$ cat config.mk
export PLATFORM = asap7
export DESIGN_NAME = fetch_stage_flat
export DESIGN_NICKNAME = d
export VERILOG_FILES = /design/src/rtl/fetch_stage_pkg.sv /design/src/rtl/fetch_stage_if.sv /design/src/rtl/fetch_stage_queue.sv /design/src/rtl/fetch_stage.sv /design/src/flat_wrapper.sv
export SDC_FILE = /design/constraint.sdc
export NUM_CORES = 1
export LEC_CHECK = 0
export BUFFER_PORTS_ARGS = -buffer_cell BUFx2_ASAP7_75t_R
export CORE_ASPECT_RATIO = 1.1
export CORE_UTILIZATION = 53
export CORNER = BC
export CTS_BUF_LIST = BUFx16f_ASAP7_75t_R
export DETAILED_ROUTE_END_ITERATION = 10
export GPL_ROUTABILITY_DRIVEN = 0
export PLACE_DENSITY = 0.85
export SLEW_MARGIN = 0
export SYNTH_ARGS = -nofsm -noshare
export SYNTH_HDL_FRONTEND = slang
export SYNTH_SLANG_ARGS = --single-unit
export TNS_END_PERCENT = 1
$ cat constraint.sdc
# times in ps, capacitances in fF
create_clock -name clk -period 260 [get_ports clk]
set_clock_uncertainty 10 [all_clocks]
set_input_delay 13 -clock clk [delete_from_list [all_inputs] [get_ports clk]]
set_output_delay 13 -clock clk [all_outputs]
set_load 0.5 [all_outputs]
$ cat src/rtl/fetch_stage_pkg.sv
// Shared types and constants for the RV32I instruction-fetch stage.
package fetch_stage_pkg;

    localparam int unsigned XLEN = 32;
    localparam logic [31:0] NOP_INSTR = 32'h0000_0013;

    typedef struct packed {
        logic [31:0]     instr;
        logic [XLEN-1:0] pc;
        logic [XLEN-1:0] pcplus4;
    } fetch_entry_s;

endpackage

$ cat src/rtl/fetch_stage_if.sv
// Instruction-memory request/response channel between fetch and imem.
interface fetch_stage_if #(
    parameter int unsigned XLEN = 32
);
    logic            imem_req_valid;
    logic            imem_req_ready;
    logic [XLEN-1:0] imem_req_addr;
    logic            imem_rsp_valid;
    logic [31:0]     imem_rsp_data;

    modport master (
        output imem_req_valid,
        output imem_req_addr,
        input  imem_req_ready,
        input  imem_rsp_valid,
        input  imem_rsp_data
    );

    modport slave (
        input  imem_req_valid,
        input  imem_req_addr,
        output imem_req_ready,
        output imem_rsp_valid,
        output imem_rsp_data
    );
endinterface

$ cat src/rtl/fetch_stage_queue.sv
// Small synchronous FIFO (module fetch_queue): push/pop/flush with occupancy count.
// Push while full is accepted only when a pop frees the head slot in the same cycle.
module fetch_queue #(
    parameter int unsigned WIDTH = 32,
    parameter int unsigned DEPTH = 2
) (
    input  logic                     clk,
    input  logic                     rst,
    input  logic                     push,
    input  logic                     pop,
    input  logic                     flush,
    input  logic [WIDTH-1:0]         wdata,
    output logic [WIDTH-1:0]         rdata,
    output logic                     full,
    output logic                     empty,
    output logic [$clog2(DEPTH):0]   count
);
    localparam int unsigned AW = $clog2(DEPTH);

    logic [WIDTH-1:0] mem_q [DEPTH];
    logic [AW-1:0]    wptr_q, rptr_q;
    logic [AW:0]      count_q;
    logic             do_push, do_pop;

    assign empty   = (count_q == '0);
    assign full    = (count_q == (AW+1)'(DEPTH));
    assign count   = count_q;
    assign rdata   = mem_q[rptr_q];
    assign do_pop  = pop && !empty;
    assign do_push = push && (!full || do_pop);

    always_ff @(posedge clk or negedge rst) begin
        if (!rst) begin
            wptr_q  <= '0;
            rptr_q  <= '0;
            count_q <= '0;
        end else if (flush) begin
            wptr_q  <= '0;
            rptr_q  <= '0;
            count_q <= '0;
        end else begin
            if (do_push) wptr_q <= wptr_q + 1'b1;
            if (do_pop)  rptr_q <= rptr_q + 1'b1;
            unique case ({do_push, do_pop})
                2'b10:   count_q <= count_q + 1'b1;
                2'b01:   count_q <= count_q - 1'b1;
                default: count_q <= count_q;
            endcase
        end
    end

    always_ff @(posedge clk) begin
        if (do_push) mem_q[wptr_q] <= wdata;
    end
endmodule

$ cat src/rtl/fetch_stage.sv
// RV32I IF stage: PC register, credit-limited imem requests, instruction queue, IF/ID register.
// Optional perf counters perf_fetched/perf_dropped are built when FETCH_PERF_EN is defined.
module fetch_stage #(
    parameter int unsigned    XLEN     = fetch_stage_pkg::XLEN,
    parameter logic [XLEN-1:0] RESET_PC = '0,
    parameter int unsigned    QDEPTH   = 2
) (
    input  logic              clk,
    input  logic              rst,
    input  logic              StallF,
    input  logic              StallD,
    input  logic              FlushD,
    input  logic              PCSrcE,
    input  logic [XLEN-1:0]   PCTargetE,
    fetch_stage_if.master     imem,
    output logic [XLEN-1:0]   PCF,
    output logic              ValidD,
    output logic [31:0]       InstrD,
    output logic [XLEN-1:0]   PCD,
    output logic [XLEN-1:0]   PCPlus4D
`ifdef FETCH_PERF_EN
    ,
    output logic [31:0]       perf_fetched,
    output logic [31:0]       perf_dropped
`endif
);
    import fetch_stage_pkg::*;

    localparam int unsigned CW = $clog2(QDEPTH) + 1;

    logic [CW-1:0]   outstanding_q, outstanding_d, drop_cnt_q, drop_cnt_d;
    logic [CW-1:0]   iq_count, tag_count;
    logic [CW:0]     inflight;
    logic            req_fire, rsp_keep, rsp_drop, iq_pop, iq_empty, iq_full;
    logic            tag_full, tag_empty;
    logic [XLEN-1:0] tag_pc, pcf_d;
    fetch_entry_s    iq_wdata, iq_head;
    logic            unused_sig;

    // Queue slots are reserved at issue time, so a response never finds the queue full.
    assign inflight = {1'b0, outstanding_q} + {1'b0, drop_cnt_q} + {1'b0, iq_count};
    assign imem.imem_req_valid = rst && !StallF && !PCSrcE && (inflight < (CW+1)'(QDEPTH));
    assign imem.imem_req_addr  = PCF;
    assign req_fire = imem.imem_req_valid && imem.imem_req_ready;
    assign rsp_drop = imem.imem_rsp_valid && (drop_cnt_q != '0);
    assign rsp_keep = imem.imem_rsp_valid && (drop_cnt_q == '0);
    assign iq_pop   = !FlushD && !StallD && !iq_empty;

    assign iq_wdata = '{instr: imem.imem_rsp_data, pc: tag_pc, pcplus4: tag_pc + XLEN'(4)};

    fetch_queue #(.WIDTH(XLEN), .DEPTH(QDEPTH)) u_tag_fifo (
        .clk   (clk),
        .rst   (rst),
        .push  (req_fire),
        .pop   (imem.imem_rsp_valid),
        .flush (1'b0),
        .wdata (PCF),
        .rdata (tag_pc),
        .full  (tag_full),
        .empty (tag_empty),
        .count (tag_count)
    );

    fetch_queue #(.WIDTH($bits(fetch_entry_s)), .DEPTH(QDEPTH)) u_instr_q (
        .clk   (clk),
        .rst   (rst),
        .push  (rsp_keep),
        .pop   (iq_pop),
        .flush (PCSrcE),
        .wdata (iq_wdata),
        .rdata (iq_head),
        .full  (iq_full),
        .empty (iq_empty),
        .count (iq_count)
    );

    assign unused_sig = ^{tag_full, tag_empty, tag_count, iq_full, PCTargetE[1:0]};

    always_comb begin
        outstanding_d = outstanding_q + CW'(req_fire) - CW'(rsp_keep);
        drop_cnt_d    = drop_cnt_q - CW'(rsp_drop);
        pcf_d         = req_fire ? PCF + XLEN'(4) : PCF;
        if (PCSrcE) begin
            // Everything still in flight is wrong-path; a response kept this cycle is flushed.
            outstanding_d = '0;
            drop_cnt_d    = drop_cnt_q + outstanding_q - CW'(rsp_keep) - CW'(rsp_drop);
            pcf_d         = {PCTargetE[XLEN-1:2], 2'b00};
        end
    end

    always_ff @(posedge clk or negedge rst) begin
        if (!rst) begin
            PCF           <= RESET_PC;
            outstanding_q <= '0;
            drop_cnt_q    <= '0;
        end else begin
            PCF           <= pcf_d;
            outstanding_q <= outstanding_d;
            drop_cnt_q    <= drop_cnt_d;
        end
    end

    always_ff @(posedge clk or negedge rst) begin
        if (!rst) begin
            ValidD   <= 1'b0;
            InstrD   <= NOP_INSTR;
            PCD      <= '0;
            PCPlus4D <= '0;
        end else if (FlushD) begin
            ValidD <= 1'b0;
            InstrD <= NOP_INSTR;
        end else if (StallD) begin
            ValidD <= ValidD;
        end else if (!iq_empty) begin
            ValidD   <= 1'b1;
            InstrD   <= iq_head.instr;
            PCD      <= iq_head.pc;
            PCPlus4D <= iq_head.pcplus4;
        end else begin
            ValidD <= 1'b0;
            InstrD <= NOP_INSTR;
        end
    end

`ifdef FETCH_PERF_EN
    logic [31:0] flushed_n;

    assign flushed_n = PCSrcE ? 32'(iq_count) - 32'(iq_pop) + 32'(rsp_keep) : 32'd0;

    always_ff @(posedge clk or negedge rst) begin
        if (!rst) begin
            perf_fetched <= '0;
            perf_dropped <= '0;
        end else begin
            perf_fetched <= perf_fetched + 32'(iq_pop);
            perf_dropped <= perf_dropped + 32'(rsp_drop) + flushed_n;
        end
    end
`endif
endmodule

$ cat src/flat_wrapper.sv
// flat-port wrapper written by rule: the top's interface ports become plain ports
module fetch_stage_flat import fetch_stage_pkg::*;
#(
    parameter int unsigned    XLEN     = fetch_stage_pkg::XLEN,
    parameter logic [XLEN-1:0] RESET_PC = '0,
    parameter int unsigned    QDEPTH   = 2
)
  (clk, rst, StallF, StallD, FlushD, PCSrcE, PCTargetE, PCF, ValidD, InstrD, PCD, PCPlus4D, imem_imem_req_valid, imem_imem_req_addr, imem_imem_req_ready, imem_imem_rsp_valid, imem_imem_rsp_data);
  fetch_stage_if #(.XLEN(XLEN)) imem_i ();
  input  logic clk;
  input  logic rst;
  input  logic StallF;
  input  logic StallD;
  input  logic FlushD;
  input  logic PCSrcE;
  input  logic [XLEN-1:0] PCTargetE;
  output logic [XLEN-1:0] PCF;
  output logic ValidD;
  output logic [31:0] InstrD;
  output logic [XLEN-1:0] PCD;
  output logic [XLEN-1:0] PCPlus4D;
  output wire logic [$bits(imem_i.imem_req_valid)-1:0] imem_imem_req_valid;
  output wire logic [$bits(imem_i.imem_req_addr)-1:0] imem_imem_req_addr;
  input wire logic [$bits(imem_i.imem_req_ready)-1:0] imem_imem_req_ready;
  input wire logic [$bits(imem_i.imem_rsp_valid)-1:0] imem_imem_rsp_valid;
  input wire logic [$bits(imem_i.imem_rsp_data)-1:0] imem_imem_rsp_data;
  assign imem_imem_req_valid = imem_i.imem_req_valid;
  assign imem_imem_req_addr = imem_i.imem_req_addr;
  assign imem_i.imem_req_ready = imem_imem_req_ready;
  assign imem_i.imem_rsp_valid = imem_imem_rsp_valid;
  assign imem_i.imem_rsp_data = imem_imem_rsp_data;
  fetch_stage #(.XLEN(XLEN), .RESET_PC(RESET_PC), .QDEPTH(QDEPTH)) u_core (.clk(clk), .rst(rst), .StallF(StallF), .StallD(StallD), .FlushD(FlushD), .PCSrcE(PCSrcE), .PCTargetE(PCTargetE), .imem(imem_i), .PCF(PCF), .ValidD(ValidD), .InstrD(InstrD), .PCD(PCD), .PCPlus4D(PCPlus4D));
endmodule
==> results of run 1 <==
## per-stage QoR
stage | TNS [ps] | utilization | cells | area, um2
floorplan | -500 | - | 2064 | 264
global placement | -582 | 0.593 | 2408 | 285
detailed placement | -726 | 0.593 | 2408 | 285
CTS | -305 | 0.655 | 2739 | 315
global route | -666 | 0.657 | 2743 | 316
finish | -455 | 0.657 | 2743 | 316
## per-layer routing
layer,global-route usage,up-vias,wire length (um)
M7,0,-,0
M6,0,0,0
M5,0.0202,0,126
M4,0.0296,150,743
M3,0.257,1548,3040
M2,0.284,10739,2070
M1,-,7422,-
## cell type report
cell class,instances,area (um2)
clock buffer,21,6.74
sequential,379,122
tie,143,6.25
multi-input combinational,1159,114
inverter,218,9.56
clock inverter,15,1.36
timing repair buffer,638,50.9
fill,2085,165
tap,170,4.96
## sequential cells by signal, summed over array words and instances, names as in the netlist
name,count
u_core.u_tag_fifo.mem_q,60
u_core.u_tag_fifo.wptr_q,1
u_core.PCPlus4D,30
u_core.drop_cnt_q,2
u_core.u_instr_q.count,2
u_core.u_tag_fifo.rptr_q,1
u_core.PCF,30
u_core.outstanding_q,2
u_core.u_instr_q.mem_q,184
u_core.PCD,30
u_core.u_tag_fifo.count,2
u_core.u_instr_q.wptr_q,1
u_core.ValidD,1
u_core.u_instr_q.rptr_q,1
u_core.InstrD,32
## worst paths after layout
kind,start,slack [ps],cells past startpoint,endpoint
max in group asynchronous,rst,119,6,u_core.InstrD[4]
min in group clk,imem_imem_rsp_data[2],6,6,u_core.u_instr_q.mem_q[0][66]
max,u_core.drop_cnt_q[1],-18,7,u_core.u_instr_q.mem_q[0][87]
min,rst,2,5,u_core.PCF[25]
max reg2reg,u_core.drop_cnt_q[1],-18,7,u_core.u_instr_q.mem_q[0][87]
min reg2reg,u_core.u_instr_q.mem_q[1][18],26,1,u_core.u_instr_q.mem_q[1][18]
## layout by cell type, fill, tap and decap left out, drive strengths merged, types with 86 or more instances in the layout
cell type,synthesis,final
AND2,86,86
AO21,213,213
BUF,165,659
DFFASRHQN,135,135
DFFHQN,244,244
INV,218,232
NAND2,266,266
NOR2,88,88
OA21,154,154
TIEHI,1,135
## power by group through the flow
stage,registers (uW),clock network (uW),logic [uW]
finish,4360,1560,4780
global route,4400,1620,4970
CTS,4350,1560,4690
detailed placement,4420,0,4450
global placement,4400,0,4380
floorplan,4330,0,3530
## worst reg2reg max path, delay by kind of cell (launching register included)
kind	cells	stage delay, ps
buffers and inverters	3	59
AOI/OAI and AO/OA	1	20
and+or+nand+nor	3	120
DFF	1	64
## what timing repair did
action                                  4_1_cts  5_1_grt
cloned                                        2        0
resized for setup                             7       15
hold buffers                                287        1
setup buffers                                 6        3
hold endpoints to repair                    236        1
pin swaps                                     5       10
endpoints found under the setup margin       41      109
## cell families after synthesis
kind of cell	count (synthesis)
adders and majority gates	1
buffers and inverters	383
AOI/OAI and AO/OA	555
and+or+nand+nor	573
DFF	379
xor gates and xnor gates	30
other	2
==> results.cfg, run 1 <==
[outcome]
status = finished with violations
violations = negative setup slack

[synth]
synthCells = 1923
syn_area_per_cell_um2 = 0.134
yosysUniqueCellTypes = 37
synthSimpleGateAreaFrac = 0.199
synthXorXnorAreaFrac = 0.0187
ys_top_cells_by_area = DFFHQNx1 28%, DFFASRHQNx1 20%, NAND2x1 9.0%
async_reset_ff_frac = 0.356
ys.flop_type = DFFHQNx1
yosys-top-cells-count = 266 x NAND2x1, 244 x DFFHQNx1, 217 x INVx1
yosysTopAreaCellShare = 0.276
syn_area_um2 = 258
yosys_warnings = 1
synth_comb_area_leader = compound AO/OA/AOI/OAI gates
synth_fa_ha_area_frac = 0.000510
synth_area_leader_cell = DFFHQNx1
synth_compound_area_frac = 0.222
synth.most_common_cell = NAND2x1
ys_seq_area_frac = 0.475
synth_seq_cells = 379

[power]
p_seq_frac = 0.408
clkPwrFrac = 0.146
powerDensity_mw_per_mm2 = 33900
swShare = 0.339
irDropWorstVdd_mv = 12.2
leakage_uw = 0.188
p_switching_uw = 3620
internal-power_uw = 7070
finalPower_uw = 10700
power_frac_comb = 0.446

[sta]
setup_viol = 60
whs_ps = 2.17
fin_ws_ps = -17.9
fmax_ghz = 3.60
period_needed_ps = 278
worstMarginPinSlew_ps = 149
timing.final.crit_share = 1.07
maxSlewViolCount = 0
hold_viol_final = 0
rsz0062_at_grt = yes
slew_headroom = 0.533

[critical_path]
path_class = reg2reg
max_stage_delay_ps = 64
setup.worst_path.end_class = flop
crit_chain = AND3x1 > BUFx3 > AND3x2 > BUFx6f > NOR2x1 > AO21x1 > BUFx2
crit_family = simple AND/OR/NAND/NOR gates
crit_arrival_ps = 320
cp_max_fo = 52
worstPathRequired_ps = 302
cp-start-kind = flop
critical_path.slowest_cell = DFFASRHQNx1
cp.buffers_inverters = 3

[cts]
htreeDepth = 1
cts_made_buffers = 20
clock_latency_ps = 61
cts.clk_slew.worst_paths_ps = 15
cts_root_buf = BUFx16f
cts_tree = done
clk_path_buf_depth = 3
clock_sinks = 379

[die]
die_area_um2 = 578
dieWidth_um = 23.0
ios = 234
num_rows = 85
die_h_um = 25.1
initial_core_util = 0.536
coreArea_um2 = 481

[drt]
drtAntennaViolNets = 0
num_vias = 19859
dr.pass1.iters = 4
drt_wl_total_um = 5980
drt_iter0_drc = 479
viasPerCell = 7.24
drc = 0
wl_per_cell_um = 2.18

[global_route]
grt_pass1_vias = 18501
grt_max_degree = 95
grt_pass1_wl_um = 9430
grt-ovfl-total = 0
grt_usage = 0.122

[cells_and_area]
drive_above_1_share = 0.411
fin_nets = 2631
syn_to_final_growth_pct = 22.7
n_antenna_cell = 0

[place]
pre_cts_ws_ps = -31.1
dpl.hpwl_um = 3830
portBuffers = 223

[hold_path]
worst_hold_path_type = in2async

[run]
maxCapViolCount = 0
Note: power is estimated with default switching activity, not from simulation.
==> run 2: changes to the inputs <==
--- a/config.mk
+++ b/config.mk
@@ -5,7 +5,7 @@
 export SDC_FILE = /design/constraint.sdc
 export NUM_CORES = 1
 export LEC_CHECK = 0
-export BUFFER_PORTS_ARGS = -buffer_cell BUFx2_ASAP7_75t_R
+export BUFFER_PORTS_ARGS = -buffer_cell BUFx4_ASAP7_75t_R
 export CORE_ASPECT_RATIO = 1.1
 export CORE_UTILIZATION = 53
 export CORNER = BC
==> run 2 against run 1 <==
  * The flow still finishes with violations (negative setup slack)
  * First-iteration DRC count decreased by 21%
  * Largest power group unchanged
  * Flip-flop and latch count did not move
  * Maximum frequency grew 0.61%
  * Highest routed layer unchanged
  * Largest cell class unchanged
  * Critical path type unchanged
==> results.cfg, run 2 (synthesis gave the netlist of run 1 again) <==
[cells_and_area]
fillers = 2103
register_area_um2 = 122
drive_above_1_share = 0.411
syn_to_final_growth_pct = 25.2
final_common_cell = BUFx2
top_register = u_core.u_instr_q.mem_q
final_cell_mix = 289 x BUFx2, 265 x NAND2x1, 244 x DFFHQNx1
n_antenna_cell = 0
fin_nets = 2633
largest_reg_flops = 184
top_regs = u_core.u_instr_q.mem_q: 184 flops, u_core.u_tag_fifo.mem_q: 60 flops, u_core.InstrD: 32 flops
multi_input_area_um2 = 114

[critical_path]
path_class = reg2reg
crit_arrival_ps = 321
cp-start-kind = flop
cp_max_fo = 8
worstRegToRegCells = 8
setup.worst_path.end_class = flop
worstPathRequired_ps = 305

[drt]
dr.pass1.iters = 4
drtAntennaViolNets = 0
drc = 0
drt_iter0_drc = 378
wl_m2_um = 2090
viasPerCell = 7.14
num_vias = 19604
wl_per_cell_um = 2.18
routed-wl-m3_um = 3080
wl_m4_um = 704
drt_wl_total_um = 5990

[run]
maxCapViolCount = 0

[outcome]
violations = negative setup slack
status = finished with violations

[cts]
clock_latency_ps = 63
cts_made_buffers = 20
cts.clk_slew.worst_paths_ps = 27
cts_tree = done
clock_sinks = 379
cts_root_buf = BUFx16f
htreeDepth = 1
clk_path_buf_depth = 3

[die]
dieWidth_um = 23.0
die_area_um2 = 578
num_rows = 85
die_h_um = 25.1
initial_core_util = 0.536
coreArea_um2 = 481
ios = 234

[place]
dpl.hpwl_um = 3870
portBuffers = 223
pre_cts_ws_ps = -33.1

[sta]
rsz0062_at_grt = yes
fmax_ghz = 3.62
fin_tns_setup_ps = -354
setup_viol = 42
timing.final.crit_share = 1.06
slew_headroom = 0.527
whs_ps = 7.43
fin_ws_ps = -16.2
worstMarginPinSlew_ps = 151
maxSlewViolCount = 0
period_needed_ps = 276
hold_viol_final = 0

[global_route]
grt_max_degree = 95
grt_usage = 0.122
grt-ovfl-total = 0
grt_pass1_wl_um = 9420
grt_pass1_vias = 18457

[power]
leakage_uw = 0.194
powerDensity_mw_per_mm2 = 33900
irDropWorstVdd_mv = 13.0
finalPower_uw = 10900

[hold_path]
worst_hold_path_type = in2reg
whs_path_depth = 6
[run 2: changes by cell type in the layout (fill, tap and decap cells not counted), sizes merged]
| cell | before | now |
|---|---|---|
| CKINVDC | 1 | 3 |
| INV | 232 | 231 |
| BUF | 659 | 660 |
[run 2: report_power, final]
part	switching [uW]	internal (uW)	leakage (uW)	total, uW
clock	819	746	0.00766	1570
sequential	640	3710	0.0502	4350
combinational	2210	2790	0.136	5000
[run 2: worst paths after layout]
path | end | slack [ps] | start
worst max register to register | u_core.u_instr_q.mem_q[0][28] | -16 | u_core.u_tag_fifo.rptr_q
worst min-delay path | u_core.u_instr_q.mem_q[1][85] | 7 | imem_imem_rsp_data[21]
min in group asynchronous | u_core.InstrD[25] | 11 | rst
max in group asynchronous | u_core.InstrD[4] | 147 | rst
worst min register to register | u_core.u_instr_q.mem_q[1][34] | 26 | u_core.u_instr_q.mem_q[1][34]
worst max-delay path | u_core.u_instr_q.mem_q[0][28] | -16 | u_core.u_tag_fifo.rptr_q
[run 2: cell type report]
type	count	share of cell area
clock buffers	20	0.0199
clock inverters	16	0.00633
inverters	218	0.0297
multi-input cells	1159	0.354
flip-flops and latches	379	0.379
well taps	170	0.0154
tie cells	143	0.0194
repair buffers	640	0.176
[run 2: routing by layer]
layer / up-vias / GRT usage / part of all wire
M2: 10642 / 0.281 / 0.35
M5: 0 / 0.0190 / 0.021
M6: 0 / 0 / 0
M3: 1411 / 0.265 / 0.51
M4: 125 / 0.0262 / 0.12
M1: 7426 / - / -
M7: - / 0 / 0
[run 2: metrics by stage]
step | utilization | instance area, um2 | std cells
4_1_cts | 0.669 | 322 | 2745
3_3_place_gp | 0.607 | 292 | 2414
6_report | 0.671 | 322 | 2745
3_5_place_dp | 0.607 | 292 | 2414
5_1_grt | 0.671 | 322 | 2745
2_1_floorplan | - | 264 | 2064
[run 2: timing repair]
| action | CTS | global route |
|---|---|---|
| gates resized for setup | 9 | 10 |
| endpoints found under the setup margin | 41 | 71 |
| hold buffers | 288 | 0 |
| gates cloned | 2 | 0 |
| pin swaps | 5 | 18 |
| setup buffers | 5 | 1 |
| endpoints found under the hold margin | 159 | 0 |
[run 2: worst max-delay path: stages, from the launching register on]
cell and delay (ps):
DFFASRHQNx1 46, BUFx6f 19, OR3x1 22, OA21x2 14, OR5x1 40, OR5x1 41, BUFx3 23, OR4x1 27
OA211x2 26
==> run 3: changes to the inputs <==
--- a/config.mk
+++ b/config.mk
@@ -6,7 +6,6 @@
 export NUM_CORES = 1
 export LEC_CHECK = 0
 export BUFFER_PORTS_ARGS = -buffer_cell BUFx4_ASAP7_75t_R
-export CORE_ASPECT_RATIO = 1.1
 export CORE_UTILIZATION = 53
 export CORNER = BC
 export CTS_BUF_LIST = BUFx16f_ASAP7_75t_R
==> run 3 against run 2 <==
  * The run still ends with negative setup slack unresolved
  * Hold slack worse by 3.1 ps
  * Sequential share of layout area is 0.48 points higher
  * Clock power hardly changed
  * Count of clock-buffer cells in the layout is 1 higher
  * Non-clock buffer count is 39 lower
  * Via count is 1.2% lower
  * Total power is 1.7% lower
  * Cell count is 1.7% lower
  * Combinational power is 4% lower
==> results.cfg, run 3 (synthesis gave the netlist of run 1 again) <==
[power]
irDropWorstVdd_mv = 17.6
internal-power_uw = 7150
leakage_uw = 0.191
p_seq_frac = 0.406
swShare = 0.334
p_switching_uw = 3580
clkPwrFrac = 0.144
power_frac_comb = 0.449
powerDensity_mw_per_mm2 = 33700
finalPower_uw = 10700

[cts]
clock_latency_ps = 59
cts_made_buffers = 20
cts.clk_slew.worst_paths_ps = 14
htreeDepth = 1
clk_path_buf_depth = 3
cts_tree = done
cts_root_buf = BUFx16f
clock_sinks = 379

[hold_path]
worst_hold_path_type = in2reg
whs_path_depth = 5

[cells_and_area]
largest_reg_flops = 184
top_regs = u_core.u_instr_q.mem_q: 184 flops, u_core.u_tag_fifo.mem_q: 60 flops, u_core.InstrD: 32 flops
fillers = 2139
top_register = u_core.u_instr_q.mem_q
final_common_cell = BUFx2
final_cells = 2698
n_antenna_cell = 0
syn_to_final_growth_pct = 23.7
final_cell_mix = 268 x BUFx2, 266 x NAND2x1, 244 x DFFHQNx1
drive_above_1_share = 0.400
fin_nets = 2594

[global_route]
grt_pass1_wl_um = 9170
grt_use_m4 = 0.0203
grt-ovfl-total = 0
use_m2 = 0.277
grt_max_degree = 95
grt_busiest_layer = M2
grtUsagem3 = 0.252
grt_pass1_vias = 18223
grt_usage = 0.119

[sta]
fmax_ghz = 3.62
period_needed_ps = 276
rsz0062_at_grt = yes
timing.final.crit_share = 1.06
fin_ws_ps = -15.9
hold_viol_final = 0
worstMarginPinSlew_ps = 234
setup_viol = 34
maxSlewViolCount = 0
slew_headroom = 0.268

[die]
ios = 234
die_area_um2 = 578
num_rows = 81
initial_core_util = 0.536
dieWidth_um = 24.0
coreArea_um2 = 481
die_h_um = 24.0

[place]
portBuffers = 223
pre_cts_ws_ps = -19.4
dpl.hpwl_um = 3820
dpl.cell_count = 2386

[critical_path]
crit_chain = BUFx6f > OR3x1 > OA21x2 > OR5x1 > OR5x1 > BUFx6f > OR5x1 > OA211x2
critPathMostFrequentCell = OR5x1
critical_path.slowest_cell = DFFASRHQNx1
crit_arrival_ps = 319
crit_family = simple AND/OR/NAND/NOR gates
worstRegToRegCells = 8
cp-start-kind = flop
cp.depth = 8
setup.worst_path.end_class = flop
path_class = reg2reg
worstPathRequired_ps = 303
cp_max_fo = 6
max_stage_delay_ps = 50
cp.buffers_inverters = 2

[outcome]
status = finished with violations
violations = negative setup slack

[drt]
drt_wl_total_um = 5820
drtAntennaViolNets = 0
drt_iter0_drc = 539
dr.pass1.iters = 4
num_vias = 19367
wl_per_cell_um = 2.16
drc = 0
viasPerCell = 7.18

[run]
maxCapViolCount = 0
run 3: changes by cell type in the layout (fill, tap and decap cells not counted), sizes merged:
cell | previous run | this run
BUF | 660 | 622
CKINVDC | 3 | 2
run 3: worst register-to-register path, stage delays in order (launching register included):
cell	delay, ps
DFFASRHQNx1	50
BUFx6f	20
OR3x1	21
OA21x2	14
OR5x1	39
OR5x1	42
BUFx6f	19
OR5x1	32
OA211x2	26
run 3: final cells by class:
cell class | count | area [um2] | share of cell area
multi-input combinational | 1159 | 114 | 0.357
clock buffer | 21 | 6.74 | 0.0212
clock inverter | 15 | 1.47 | 0.00462
tie | 143 | 6.25 | 0.0196
sequential | 379 | 122 | 0.384
tap | 162 | 4.72 | 0.0148
inverter | 218 | 9.58 | 0.0301
timing repair buffer | 601 | 53.5 | 0.168
run 3: per-stage QoR:
| stage | util | instance area [um2] | hold slack, ps | TNS (ps) |
|---|---|---|---|---|
| floorplan | - | 264 | -22.8 | -500 |
| global placement | 0.602 | 290 | 12.0 | -340 |
| detailed placement | 0.602 | 290 | 11.0 | -466 |
| CTS | 0.661 | 318 | 0.198 | -275 |
| global route | 0.663 | 318 | 2.41 | -483 |
| finish | 0.663 | 318 | 4.34 | -300 |
run 3: worst paths after layout:
kind | start | end | slack [ps]
setup reg to reg | u_core.u_tag_fifo.rptr_q | u_core.u_instr_q.mem_q[0][31] | -16
setup / recovery | u_core.u_tag_fifo.rptr_q | u_core.u_instr_q.mem_q[0][31] | -16
min in group asynchronous | rst | u_core.PCF[5] | 9
max in group asynchronous | rst | u_core.InstrD[4] | 133
hold / removal | imem_imem_rsp_data[12] | u_core.u_instr_q.mem_q[0][76] | 4
hold reg to reg | u_core.u_instr_q.mem_q[1][22] | u_core.u_instr_q.mem_q[1][22] | 26
run 3: power groups by stage:
stage / combinational (uW) / clock [uW] / sequential, uW
floorplan: 3530 / 0 / 4330
global placement: 4420 / 0 / 4400
detailed placement: 4490 / 0 / 4420
CTS: 4730 / 1550 / 4360
global route: 5020 / 1610 / 4410
finish: 4820 / 1550 / 4360
run 3: repair_timing:
action | CTS | global route
hold buffers | 268 | 0
setup buffers | 2 | 4
resized for setup | 5 | 8
endpoints found under the hold margin | 120 | 0
endpoints found under the setup margin | 35 | 51
pin swaps | 4 | 12
gates cloned | 1 | 1
run 3: per-layer routing:
metal	up-vias	wire length [um]
M7	-	8
M6	4	0
M5	4	203
M4	200	608
M3	1378	2930
M2	10433	2060
M1	7348	-
